$ cat config.mk
export PLATFORM = asap7
export DESIGN_NAME = uart_tx_arbiter
export DESIGN_NICKNAME = d
export VERILOG_FILES = /design/src/rtl/uart_tx_arbiter.sv
export SDC_FILE = /design/constraint.sdc
export NUM_CORES = 1
export LEC_CHECK = 0
export BUFFER_PORTS_ARGS = -buffer_cell BUFx4_ASAP7_75t_R
export CORE_ASPECT_RATIO = 1.75
export CORE_MARGIN = 1
export CORE_UTILIZATION = 35
export CORNER = BC
export DETAILED_ROUTE_END_ITERATION = 8
export GPL_ROUTABILITY_DRIVEN = 0
export PLACE_DENSITY = 0.63
export SLEW_MARGIN = 20
export SYNTH_ARGS = -nofsm -noshare
export SYNTH_HDL_FRONTEND = slang
export SYNTH_SLANG_ARGS = --single-unit
$ cat constraint.sdc
# times in ps, capacitances in fF
create_clock -name clk_i -period 920 [get_ports clk_i]
set_input_delay 276 -clock clk_i [delete_from_list [all_inputs] [get_ports clk_i]]
set_output_delay 276 -clock clk_i [all_outputs]
set_load 1 [all_outputs]
$ cat src/rtl/uart_tx_arbiter.sv
// uart_tx_arbiter
//   Shares one UART TX byte FIFO write port between NUM_REQ byte-stream
//   clients. A grant covers a whole packet, ending at req_last_i or when
//   MAX_BEATS bytes have been written. Clients are picked round-robin.
//   Optional build macro UART_ARB_HDR_EN: a header byte (8'hA0 | grant) is
//   written ahead of every granted packet.
module uart_tx_arbiter #(
  parameter int NUM_REQ    = 4,
  parameter int DATA_WIDTH = 8,
  parameter int MAX_BEATS  = 256
) (
  input  logic                          clk_i,
  input  logic                          rst_i,
  input  logic [NUM_REQ-1:0]            req_valid_i,
  input  logic [NUM_REQ*DATA_WIDTH-1:0] req_data_i,
  input  logic [NUM_REQ-1:0]            req_last_i,
  output logic [NUM_REQ-1:0]            req_ready_o,
  input  logic                          tx_full_i,
  output logic                          tx_we_o,
  output logic [DATA_WIDTH-1:0]         tx_din_o,
  output logic [$clog2(NUM_REQ)-1:0]    grant_o,
  output logic                          busy_o,
  output logic                          ovf_o
);

  localparam int GW = $clog2(NUM_REQ);
  localparam int CW = $clog2(MAX_BEATS + 1);
  localparam logic [GW-1:0] LAST_INIT = GW'(NUM_REQ - 1);
  localparam logic [CW-1:0] CNT_MAX   = CW'(MAX_BEATS - 1);

`ifdef UART_ARB_HDR_EN
  typedef enum logic [1:0] {S_IDLE = 2'd0, S_HDR = 2'd1, S_XFER = 2'd2} state_t;
`else
  typedef enum logic [1:0] {S_IDLE = 2'd0, S_XFER = 2'd2} state_t;
`endif

  state_t              state;
  logic [GW-1:0]       grant_r;
  logic [GW-1:0]       last_grant;
  logic [CW-1:0]       beat_cnt;

  logic                gnt_valid;
  logic                gnt_last;
  logic [DATA_WIDTH-1:0] gnt_data;
  logic [NUM_REQ-1:0]  gnt_onehot;
  logic                beat;

  // First valid requester strictly after 'last', wrapping modulo NUM_REQ.
  // The sum is one bit wider so that a single conditional subtract gives a
  // correct modulo for non-power-of-2 requester counts.
  function automatic logic [GW-1:0] rr_pick(input logic [NUM_REQ-1:0] vld,
                                            input logic [GW-1:0]      last);
    logic [GW-1:0] pick;
    logic [GW:0]   idx;
    pick = last;
    for (int i = NUM_REQ; i >= 1; i--) begin
      idx = {1'b0, last} + (GW+1)'(i);
      if (idx >= (GW+1)'(NUM_REQ)) idx = idx - (GW+1)'(NUM_REQ);
      if (vld[idx[GW-1:0]]) pick = idx[GW-1:0];
    end
    return pick;
  endfunction

  // Select the granted requester's valid/last/byte with constant-index slices.
  always_comb begin
    gnt_valid  = 1'b0;
    gnt_last   = 1'b0;
    gnt_data   = '0;
    gnt_onehot = '0;
    for (int k = 0; k < NUM_REQ; k++) begin
      if (grant_r == GW'(k)) begin
        gnt_valid     = req_valid_i[k];
        gnt_last      = req_last_i[k];
        gnt_data      = req_data_i[k*DATA_WIDTH +: DATA_WIDTH];
        gnt_onehot[k] = 1'b1;
      end
    end
  end

  // Zero-latency handshake and FIFO write path; idle outputs stay at 0.
  always_comb begin
    req_ready_o = '0;
    tx_we_o     = 1'b0;
    tx_din_o    = '0;
    ovf_o       = 1'b0;
    beat        = 1'b0;
    case (state)
      S_XFER: begin
        req_ready_o = gnt_onehot & {NUM_REQ{!tx_full_i}};
        beat        = gnt_valid & !tx_full_i;
        tx_we_o     = beat;
        if (beat) tx_din_o = gnt_data;
        ovf_o       = beat & !gnt_last & (beat_cnt == CNT_MAX);
      end
`ifdef UART_ARB_HDR_EN
      S_HDR: begin
        tx_we_o = !tx_full_i;
        if (!tx_full_i) tx_din_o = DATA_WIDTH'(8'hA0) | DATA_WIDTH'(grant_r);
      end
`endif
      default: ;
    endcase
  end

  // Arbitration FSM: IDLE picks, (HDR writes header,) XFER moves one packet.
  always_ff @(posedge clk_i or posedge rst_i) begin
    if (rst_i) begin
      state      <= S_IDLE;
      grant_r    <= '0;
      last_grant <= LAST_INIT;
      beat_cnt   <= '0;
    end else begin
      case (state)
        S_IDLE: begin
          if (|req_valid_i) begin
            grant_r <= rr_pick(req_valid_i, last_grant);
`ifdef UART_ARB_HDR_EN
            state   <= S_HDR;
`else
            state   <= S_XFER;
`endif
          end
        end
`ifdef UART_ARB_HDR_EN
        S_HDR: begin
          if (!tx_full_i) state <= S_XFER;
        end
`endif
        S_XFER: begin
          if (beat) begin
            if (gnt_last || ovf_o) begin
              state      <= S_IDLE;
              last_grant <= grant_r;
              beat_cnt   <= '0;
            end else begin
              beat_cnt   <= beat_cnt + CW'(1);
            end
          end
        end
        default: state <= S_IDLE;
      endcase
    end
  end

  assign grant_o = grant_r;
  assign busy_o  = (state != S_IDLE);

endmodule

==> results.yml, run 1 <==
pwr:
  pwr-share-clk_pct: 9.4
  switching_share_pct: 39.3
  power.total_mw: 0.179
  p_int_mw: 0.109
  ir_drop_mv: 2.60
  power_frac_comb_pct: 63.7
  cellLeakagePower_nw: 15.4
  p_per_area_nw_per_um2: 6710
  p_sw_mw: 0.0703
  p_seq_share_pct: 27.0
floorplanning:
  rows: 35
  core_um2: 51.5
  start_util_pct: 36.0
  num_io_pins: 60
  die_h_um: 11.6
  die_x_um: 7.51
  die-area_um2: 87.3
detailed_routing:
  ant_nets: 0
  m2_length_um: 141
  drc: 0
  wire_per_inst_um: 1.49
  routed-wl-m4_um: 50
  via_count: 1656
  drt_wl_total_um: 440
  vias_per_cell: 5.61
  initialDrtViolationCount: 53
  drt-pass1-iter-count: 2
  highest_layer: "M5"
  dr_wl_m3_um: 221
synthesis:
  ys_seq_area_share_pct: 28.6
  ys_types: 23
  ys_ff_latch: 14
  yosysWarnings: 1
  synth_cells: 161
  syn_area_um2: 18.6
  postSynthAreaPerCell_um2: 0.115
global_routing:
  grt_max_degree: 28
  grt_pass1_vias: 1705
  grt_pass1_wl_um: 753
  grt_usage_pct: 6.55
  grt-ovfl-total: 0
cells_and_area:
  fin_area_um2: 26.7
  drive_gt1_share_pct: 50.7
  finalNetCount: 269
  fillers: 310
  syn2layout_area_growth_pct: 43.5
  diodes: 0
status:
  status: "finished clean"
setup_path:
  rr_endpoint: "beat_cnt[1]"
  crit_fanout: 18
  critPathCaptureType: "output pin"
  crit_family: "compound AO/OA/AOI/OAI gates"
  r2r_setup_slack_ps: 601
  slowest_stage: "OA211x2"
  critPathKind: "in -> out"
  cp.arrival_ps: 463
  worstSetupPathDepth: 7
  crit_start: "req_valid_i[2]"
  cpPeakStageDelay_ps: 42
  crit_end: "tx_din_o[4]"
  path_buf_inv: 4
  reg2reg_depth: 5
  path_cells: "BUFx4, INVx1, OA21x2, OA22x2, INVx1, OA211x2, BUFx4"
  r2r_start: "grant_o[1]"
  start_kind: "primary input"
  crit_required_ps: 644
clock_tree:
  cts_tree: "built"
  cts_buffers: 3
  cts.path.max_buffers: 2
  ctsResizeCount: 0
  postCtsSetupRepairBufs: 0
  clock_latency_ps: 31
  cts_hold_buf: 0
  cts-htree-levels: 1
  cts_root_buffer: "BUFx2"
  clock-sinks: 14
  clkTransAtPathRegs_ps: 19
place:
  pre_cts_slack_ps: 180
  hpwl_um: 367
  portBuffers: 59
  dpl_cell_area_um2: 26.3
sta:
  finalCritPeriodShare_pct: 80.3
  slew_headroom_pct: 54.3
  fin_crit_ps: 739
  fmax_mhz: 1350
  slew_violations: 0
  skew_ps: 2.29
  worst_slack_ps: 181
  worst_pin_slew_ps: 146
  whs_ps: 47.8
  grt_setup_unrepaired: "false"
  tns_ps: 0
  hold_viol_final: 0
  setup_viol: 0
hold_path:
  hold_path.class: "reg -> reg"
flow_run:
  maxCapViolations: 0
==> worst min-delay path by stage <==
stage	startpoint	end	slack, ps	cells after the start
after floorplan	last_grant[0]	last_grant[0]	46	1
after global placement	beat_cnt[8]	beat_cnt[8]	48	2
after detailed placement	beat_cnt[8]	beat_cnt[8]	48	2
after CTS	beat_cnt[8]	beat_cnt[8]	48	2
after global routing	beat_cnt[8]	beat_cnt[8]	50	2
final	beat_cnt[8]	beat_cnt[8]	48	2
==> kinds of logic after synthesis <==
| family | synth area share [%] |
|---|---|
| other | 0.235 |
| AO/OA/AOI/OAI | 31.9 |
| XOR/XNOR | 0.863 |
| buffers and inverters | 8.40 |
| flip-flops | 28.6 |
| AND/OR/NAND/NOR | 30.1 |
==> power groups by stage <==
stage	registers, mW	logic, mW	clock network [mW]
6_report	0.0483	0.114	0.0167
3_3_place_gp	0.0494	0.115	0
4_1_cts	0.0487	0.115	0.0170
3_5_place_dp	0.0494	0.115	0
5_1_grt	0.0499	0.120	0.0177
2_1_floorplan	0.0380	0.100	0
==> tightest hold or removal path, stage by stage, from the launching register on <==
cell	delay (ps)
DFFASRHQNx1	39
INVx1	7
AND2x2	15
==> Yosys cell counts <==
library cell / number / area [um2]
BUFx2: 11 / 0.802
AND2x2: 18 / 1.57
OAI21x1: 7 / 0.816
AO32x1: 2 / 0.233
NOR2x1: 5 / 0.437
AOI21x1: 3 / 0.350
OR3x1: 10 / 0.875
OR5x1: 1 / 0.117
OA211x2: 12 / 1.40
INVx1: 14 / 0.612
TIEHIx1: 1 / 0.0437
AND3x1: 8 / 0.700
AO21x1: 23 / 2.01
OR2x2: 13 / 1.14
XNOR2x2: 1 / 0.160
OA21x2: 6 / 0.612
OR4x1: 2 / 0.204
DFFASRHQNx1: 14 / 5.31
OA22x2: 1 / 0.146
AOI211x1: 2 / 0.350
AND4x1: 1 / 0.102
BUFx6f: 1 / 0.146
NAND2x1: 5 / 0.437
==> flip-flops by register name (all words and copies together), names as in the netlist <==
name,count
last_grant,2
state,1
beat_cnt,9
grant_o,2
==> through the flow <==
step	instances	utilization (%)
floorplan	174	-
global placement	291	50.9
detailed placement	291	50.9
CTS	295	51.7
global route	295	51.7
finish	295	51.7
==> final cells by class <==
cell class | count | area (um2) | area share [%]
Multi-Input combinational cell | 120 | 11.7 | 43.8
Timing Repair Buffer | 59 | 6.02 | 22.6
Sequential cell | 14 | 5.31 | 19.9
Tap cell | 70 | 2.04 | 7.66
Inverter | 14 | 0.612 | 2.30
Tie cell | 14 | 0.612 | 2.30
Clock buffer | 4 | 0.394 | 1.48
==> metal layers <==
layer | vias up | GRT usage, %
M7 | - | 0
M6 | 0 | 0
M5 | 0 | 3.23
M4 | 23 | 3.25
M3 | 94 | 14.0
M2 | 868 | 11.3
M1 | 671 | -
==> cells in the final DEF, fill, tap and decap left out, drive strengths merged <==
master	Yosys	routed
INV	14	14
OA22	1	1
OR5	1	1
AND4	1	1
XNOR2	1	1
AOI211	2	2
NOR2	5	5
OR4	2	2
BUF	12	63
OAI21	7	7
AOI21	3	3
NAND2	5	5
OA211	12	12
OR2	13	13
OA21	6	6
OR3	10	10
AO32	2	2
DFFASRHQN	14	14
AND3	8	8
TIEHI	1	14
AO21	23	23
AND2	18	18
(Power assumes the default switching activity.)
==> run 2, diff against run 1 <==
Settings changed: ABC_AREA from default to 1, PLACE_DENSITY 0.63 to 0.61.
Clock period 920 ps to 715 ps, I/O delays scaled along.
==> run 2 against run 1 <==
  * Via count up 2.8%
  * Critical endpoint is now ovf_o
  * Hold slack worse by 4.4 ps
  * Sequential share of layout area down 2.0 points
  * Largest power group unchanged
  * Utilization down 2.5 points
  * First-iteration DRC count down 68%
  * Largest cell class unchanged
  * Synthesized cell count up 7.5%
  * Critical path type unchanged
  * Highest routed layer unchanged
  * Power up 51%
  * Combinational power up 70%
==> results.yml, run 2 <==
synthesis:
  synthArstFlopShare_pct: 100
  synth_common_cells: "25 x NAND2x1, 19 x NOR2x1, 16 x INVx1"
  synth_top_area_share_pct: 24.7
  synthTopCellsByArea: "DFFASRHQNx1 25%, NAND2x1 10%, NOR2x1 7.7%, OAI21x1 7.6%, OA21x2 7.1%"
  synth_cells: 173
  synth_ff_type: "DFFASRHQNx1"
  synth-xor-area-share_pct: 3.73
  ys_ff_latch: 14
  yosysMostFrequentCell: "NAND2x1"
  syn_area_um2: 21.5
  ys_types: 27
  synth_comb_area_leader: "compound AO/OA/AOI/OAI gates"
  synth_simple_gate_area_share_pct: 28.7
  synth_compound_area_share_pct: 32.5
  synth_fa_ha_area_share_pct: 0
  yosysWarnings: 1
  ys_seq_area_share_pct: 24.7
  postSynthAreaPerCell_um2: 0.124
  yosysTopAreaCell: "DFFASRHQNx1"
setup_path:
  rr_endpoint: "last_grant[1]"
  r2r_start: "grant_o[0]"
  crit_fanout: 19
  r2r_setup_slack_ps: 445
  cp.arrival_ps: 359
  crit_required_ps: 500
  start_kind: "primary input"
  reg2reg_depth: 9
  critPathKind: "in -> out"
  critPathCaptureType: "output pin"
pwr:
  power_frac_comb_pct: 71.6
  p_sw_mw: 0.134
  p_seq_share_pct: 23.0
  switching_share_pct: 49.5
  p_per_area_nw_per_um2: 9120
  p_int_mw: 0.137
  pwr-share-clk_pct: 5.4
  ir_drop_mv: 2.90
  cellLeakagePower_nw: 16.2
global_routing:
  grt-ovfl-total: 0
  grt_pass1_wl_um: 829
  grtUsagem4_pct: 1.28
  grt_usage_pct: 6.75
  grt_pass1_vias: 1777
  gr-usage-m2_pct: 12.9
  busiest_layer: "M3"
  grt_max_degree: 20
  grt_use_m3_pct: 14.2
detailed_routing:
  ant_nets: 0
  vias_per_cell: 5.34
  drt-pass1-iter-count: 2
  wire_per_inst_um: 1.58
  m2_length_um: 164
  dr_wl_m3_um: 255
  initialDrtViolationCount: 17
  via_count: 1702
  drt_wl_total_um: 504
  routed-wl-m4_um: 31
  drc: 0
sta:
  slew_violations: 0
  slew_headroom_pct: 71.1
  tns_ps: 0
  grt_setup_unrepaired: "false"
  worst_pin_slew_ps: 92.5
  setup_viol: 0
  hold_viol_final: 0
  skew_ps: 2.27
  worst_slack_ps: 142
  fin_crit_ps: 573
  finalCritPeriodShare_pct: 80.2
  fmax_mhz: 1740
cells_and_area:
  syn2layout_area_growth_pct: 38.3
  largest_reg_flops: 9
  finalNetCount: 288
  final_cell_mix: "59 x BUFx4, 25 x NAND2x1, 19 x NOR2x1, 16 x INVx1, 15 x OA21x2"
  fillers: 380
  regMostFlops: "beat_cnt"
  final_common_cell: "BUFx4"
  diodes: 0
  drive_gt1_share_pct: 41.6
floorplanning:
  start_util_pct: 35.6
  die_h_um: 12.4
  die-area_um2: 97.9
  num_io_pins: 60
  rows: 38
  core_um2: 60.4
  die_x_um: 7.92
clock_tree:
  clkTransAtPathRegs_ps: 18
  ctsResizeCount: 0
  cts_tree: "built"
  cts-htree-levels: 1
  postCtsSetupRepairBufs: 0
  cts_root_buffer: "BUFx2"
  cts_buffers: 3
  clock_latency_ps: 31
  cts_hold_buf: 0
  cts.path.max_buffers: 2
  clock-sinks: 14
place:
  portBuffers: 59
  hpwl_um: 428
  pre_cts_slack_ps: 143
flow_run:
  maxCapViolations: 0
hold_path:
  hp-start: "beat_cnt[8]"
  hold_path.class: "reg -> reg"
  min_to: "beat_cnt[8]"
  whs_path_depth: 1
status:
  status: "finished clean"
## run 2: stage by stage
stage          instances  cell area, um2  power, mW  utilization, %  hold slack (ps)
5_1_grt              319            29.7      0.284            49.2             45.6
3_5_place_dp         316            29.5      0.259            48.8             43.5
3_3_place_gp         316            29.5      0.259            48.8             43.9
2_1_floorplan        186            22.0      0.227               -             40.7
4_1_cts              319            29.7      0.274            49.2             43.6
6_report             319            29.7      0.271            49.2             43.5
## run 2: cells by family (layout without fill, tap and decap cells)
kind of cell,count (synthesis),in the layout
xor gates and xnor gates,5,5
other,1,14
and+or+nand+nor,62,62
AOI/OAI and AO/OA,62,62
buffers and inverters,29,86
DFF,14,14
## run 2: power by group through the flow
stage | logic, mW | clock network, mW | registers [mW]
2_1_floorplan | 0.176 | 0 | 0.0509
3_3_place_gp | 0.195 | 0 | 0.0631
3_5_place_dp | 0.195 | 0 | 0.0633
4_1_cts | 0.196 | 0.0152 | 0.0625
5_1_grt | 0.205 | 0.0157 | 0.0635
6_report | 0.194 | 0.0147 | 0.0623
## run 2: cell type report
type / instances / area (um2) / area share (%)
tap: 76 / 2.22 / 7.46
sequential: 14 / 5.31 / 17.9
timing repair buffer: 60 / 6.11 / 20.6
clock buffer: 3 / 0.219 / 0.736
inverter: 23 / 1.30 / 4.37
tie: 14 / 0.612 / 2.06
multi-input combinational: 129 / 13.9 / 46.9
## run 2: critical path: stages
cell,delay [ps]
BUFx4,16
AO21x1,16
NAND2x1,11
AOI21x1,7
BUFx3,27
NAND2x1,26
NOR2x1,12
BUFx4,20
## run 2: worst max-delay path by stage
stage | from | endpoint | slack [ps] | cells past startpoint
finish | req_valid_i[0] | ovf_o | 142 | 8
global route | req_valid_i[0] | ovf_o | 138 | 8
CTS | tx_full_i | tx_din_o[1] | 143 | 8
detailed placement | tx_full_i | tx_din_o[1] | 143 | 8
global placement | tx_full_i | tx_din_o[6] | 143 | 8
floorplan | tx_full_i | tx_din_o[6] | 166 | 6
## run 2: per-layer routing
| layer | vias to the layer above | part of all wire, % |
|---|---|---|
| M1 | 699 | - |
| M2 | 886 | 33 |
| M3 | 80 | 51 |
| M4 | 37 | 6.2 |
| M5 | 0 | 10 |
| M6 | 0 | 0 |
| M7 | - | 0 |
==> run 3, diff against run 2 <==
Settings changed: ABC_AREA 1 to 0, PLACE_DENSITY 0.61 to 0.65.
Clock period 715 ps to 470 ps, I/O delays scaled along.
==> run 3 against run 2 <==
  * Final cell count decreased by 7.2%
  * Clock power increased by 50%
  * Global-route usage decreased by 0.20 points
  * Final area decreased by 10%
  * Routed wire length decreased by 10%
  * Utilization increased by 2.5 points
  * First-iteration DRC count increased by 88%
  * Non-clock buffer count increased by 1
  * Sequential cell count unchanged
  * Hold slack improved by 3.7 ps
  * Clock-buffer cell count unchanged
  * Critical endpoint is now tx_din_o[1]
==> results.yml, run 3 (synthesis gave the netlist of run 1 again) <==
status:
  status: "finished clean"
hold_path:
  min_to: "beat_cnt[8]"
  hold_path.class: "reg -> reg"
  hp-start: "beat_cnt[8]"
  whs_path_depth: 2
pwr:
  power.total_mw: 0.343
  p_seq_share_pct: 25.5
  pwr-share-clk_pct: 6.4
  ir_drop_mv: 5.41
  switching_share_pct: 40.5
  p_int_mw: 0.204
  p_per_area_nw_per_um2: 12900
  cellLeakagePower_nw: 15.4
  p_sw_mw: 0.139
  power_frac_comb_pct: 68.1
setup_path:
  r2r_setup_slack_ps: 193
  cp.arrival_ps: 289
  crit_fanout: 12
  start_kind: "primary input"
  r2r_start: "grant_o[0]"
  critPathKind: "in -> out"
  critPathCaptureType: "output pin"
  crit_required_ps: 329
  rr_endpoint: "beat_cnt[2]"
  reg2reg_depth: 5
floorplanning:
  die-area_um2: 87.3
  die_h_um: 11.6
  rows: 35
  die_x_um: 7.51
  num_io_pins: 60
  core_um2: 51.5
  start_util_pct: 36.0
clock_tree:
  cts_tree: "built"
  postCtsSetupRepairBufs: 0
  cts_hold_buf: 0
  cts_buffers: 3
  clock_latency_ps: 31
  cts_root_buffer: "BUFx2"
  cts-htree-levels: 1
  clkTransAtPathRegs_ps: 17
  clock-sinks: 14
  ctsResizeCount: 0
  cts.path.max_buffers: 2
sta:
  hold_viol_final: 0
  worst_slack_ps: 40.0
  slew_violations: 0
  skew_ps: 2.14
  finalCritPeriodShare_pct: 91.5
  tns_ps: 0
  whs_ps: 47.1
  fmax_mhz: 2330
  fin_crit_ps: 430
  worst_pin_slew_ps: 121
  slew_headroom_pct: 62.2
  grt_setup_unrepaired: "false"
  setup_viol: 0
place:
  portBuffers: 59
  place_inst: 293
  dpl_cell_area_um2: 26.4
  pre_cts_slack_ps: 40.9
  hpwl_um: 379
detailed_routing:
  drt-pass1-iter-count: 2
  initialDrtViolationCount: 32
  drc: 0
  via_count: 1641
  vias_per_cell: 5.54
  drt_wl_total_um: 453
  ant_nets: 0
  wire_per_inst_um: 1.53
cells_and_area:
  fin_area_um2: 26.7
  finalNetCount: 271
  regMostFlops: "beat_cnt"
  final_cell_mix: "59 x BUFx4, 23 x AO21x1, 18 x AND2x2"
  diodes: 0
  syn2layout_area_growth_pct: 43.5
  fin_util_pct: 51.7
  final_common_cell: "BUFx4"
  fillers: 314
  largest_reg_flops: 9
  drive_gt1_share_pct: 50.9
  final_cells: 296
global_routing:
  grt_pass1_vias: 1708
  grt_max_degree: 22
  grt_pass1_wl_um: 758
  grt_usage_pct: 6.55
  grt-ovfl-total: 0
flow_run:
  maxCapViolations: 0
-- run 3: worst max-delay path by stage --
stage	from	endpoint	slack, ps	cells past startpoint
global placement	req_valid_i[2]	tx_din_o[1]	41	7
floorplan	req_valid_i[2]	tx_din_o[0]	62	7
finish	req_valid_i[2]	tx_din_o[1]	40	7
CTS	req_valid_i[2]	tx_din_o[1]	40	7
detailed placement	req_valid_i[2]	tx_din_o[1]	41	7
global route	req_valid_i[2]	tx_din_o[3]	35	7
-- run 3: per-layer routing --
metal	wire length (um)	track usage, %
M4	54	3.58
M7	0	0
M3	225	13.9
M6	0	0
M2	143	11.1
M5	30	3.28
-- run 3: power groups by stage --
| stage | sequential, mW | clock [mW] | combinational, mW |
|---|---|---|---|
| 3_3_place_gp | 0.0890 | 0 | 0.235 |
| 3_5_place_dp | 0.0893 | 0 | 0.235 |
| 2_1_floorplan | 0.0744 | 0 | 0.196 |
| 4_1_cts | 0.0880 | 0.0225 | 0.235 |
| 5_1_grt | 0.0897 | 0.0236 | 0.244 |
| 6_report | 0.0874 | 0.0220 | 0.234 |
-- run 3: area by class of cell --
type / instances / area [um2] / share of cell area [%]
Inverter: 14 / 0.612 / 2.30
Tap cell: 70 / 2.04 / 7.66
Sequential cell: 14 / 5.31 / 19.9
Tie cell: 14 / 0.612 / 2.30
Timing Repair Buffer: 61 / 6.20 / 23.2
Multi-Input combinational cell: 120 / 11.7 / 43.8
Clock buffer: 3 / 0.219 / 0.821
-- run 3: worst max-delay path, stage by stage --
cell,delay (ps)
BUFx4,16
INVx1,13
OA21x2,19
OA22x2,17
INVx1,22
OA211x2,39
BUFx4,19
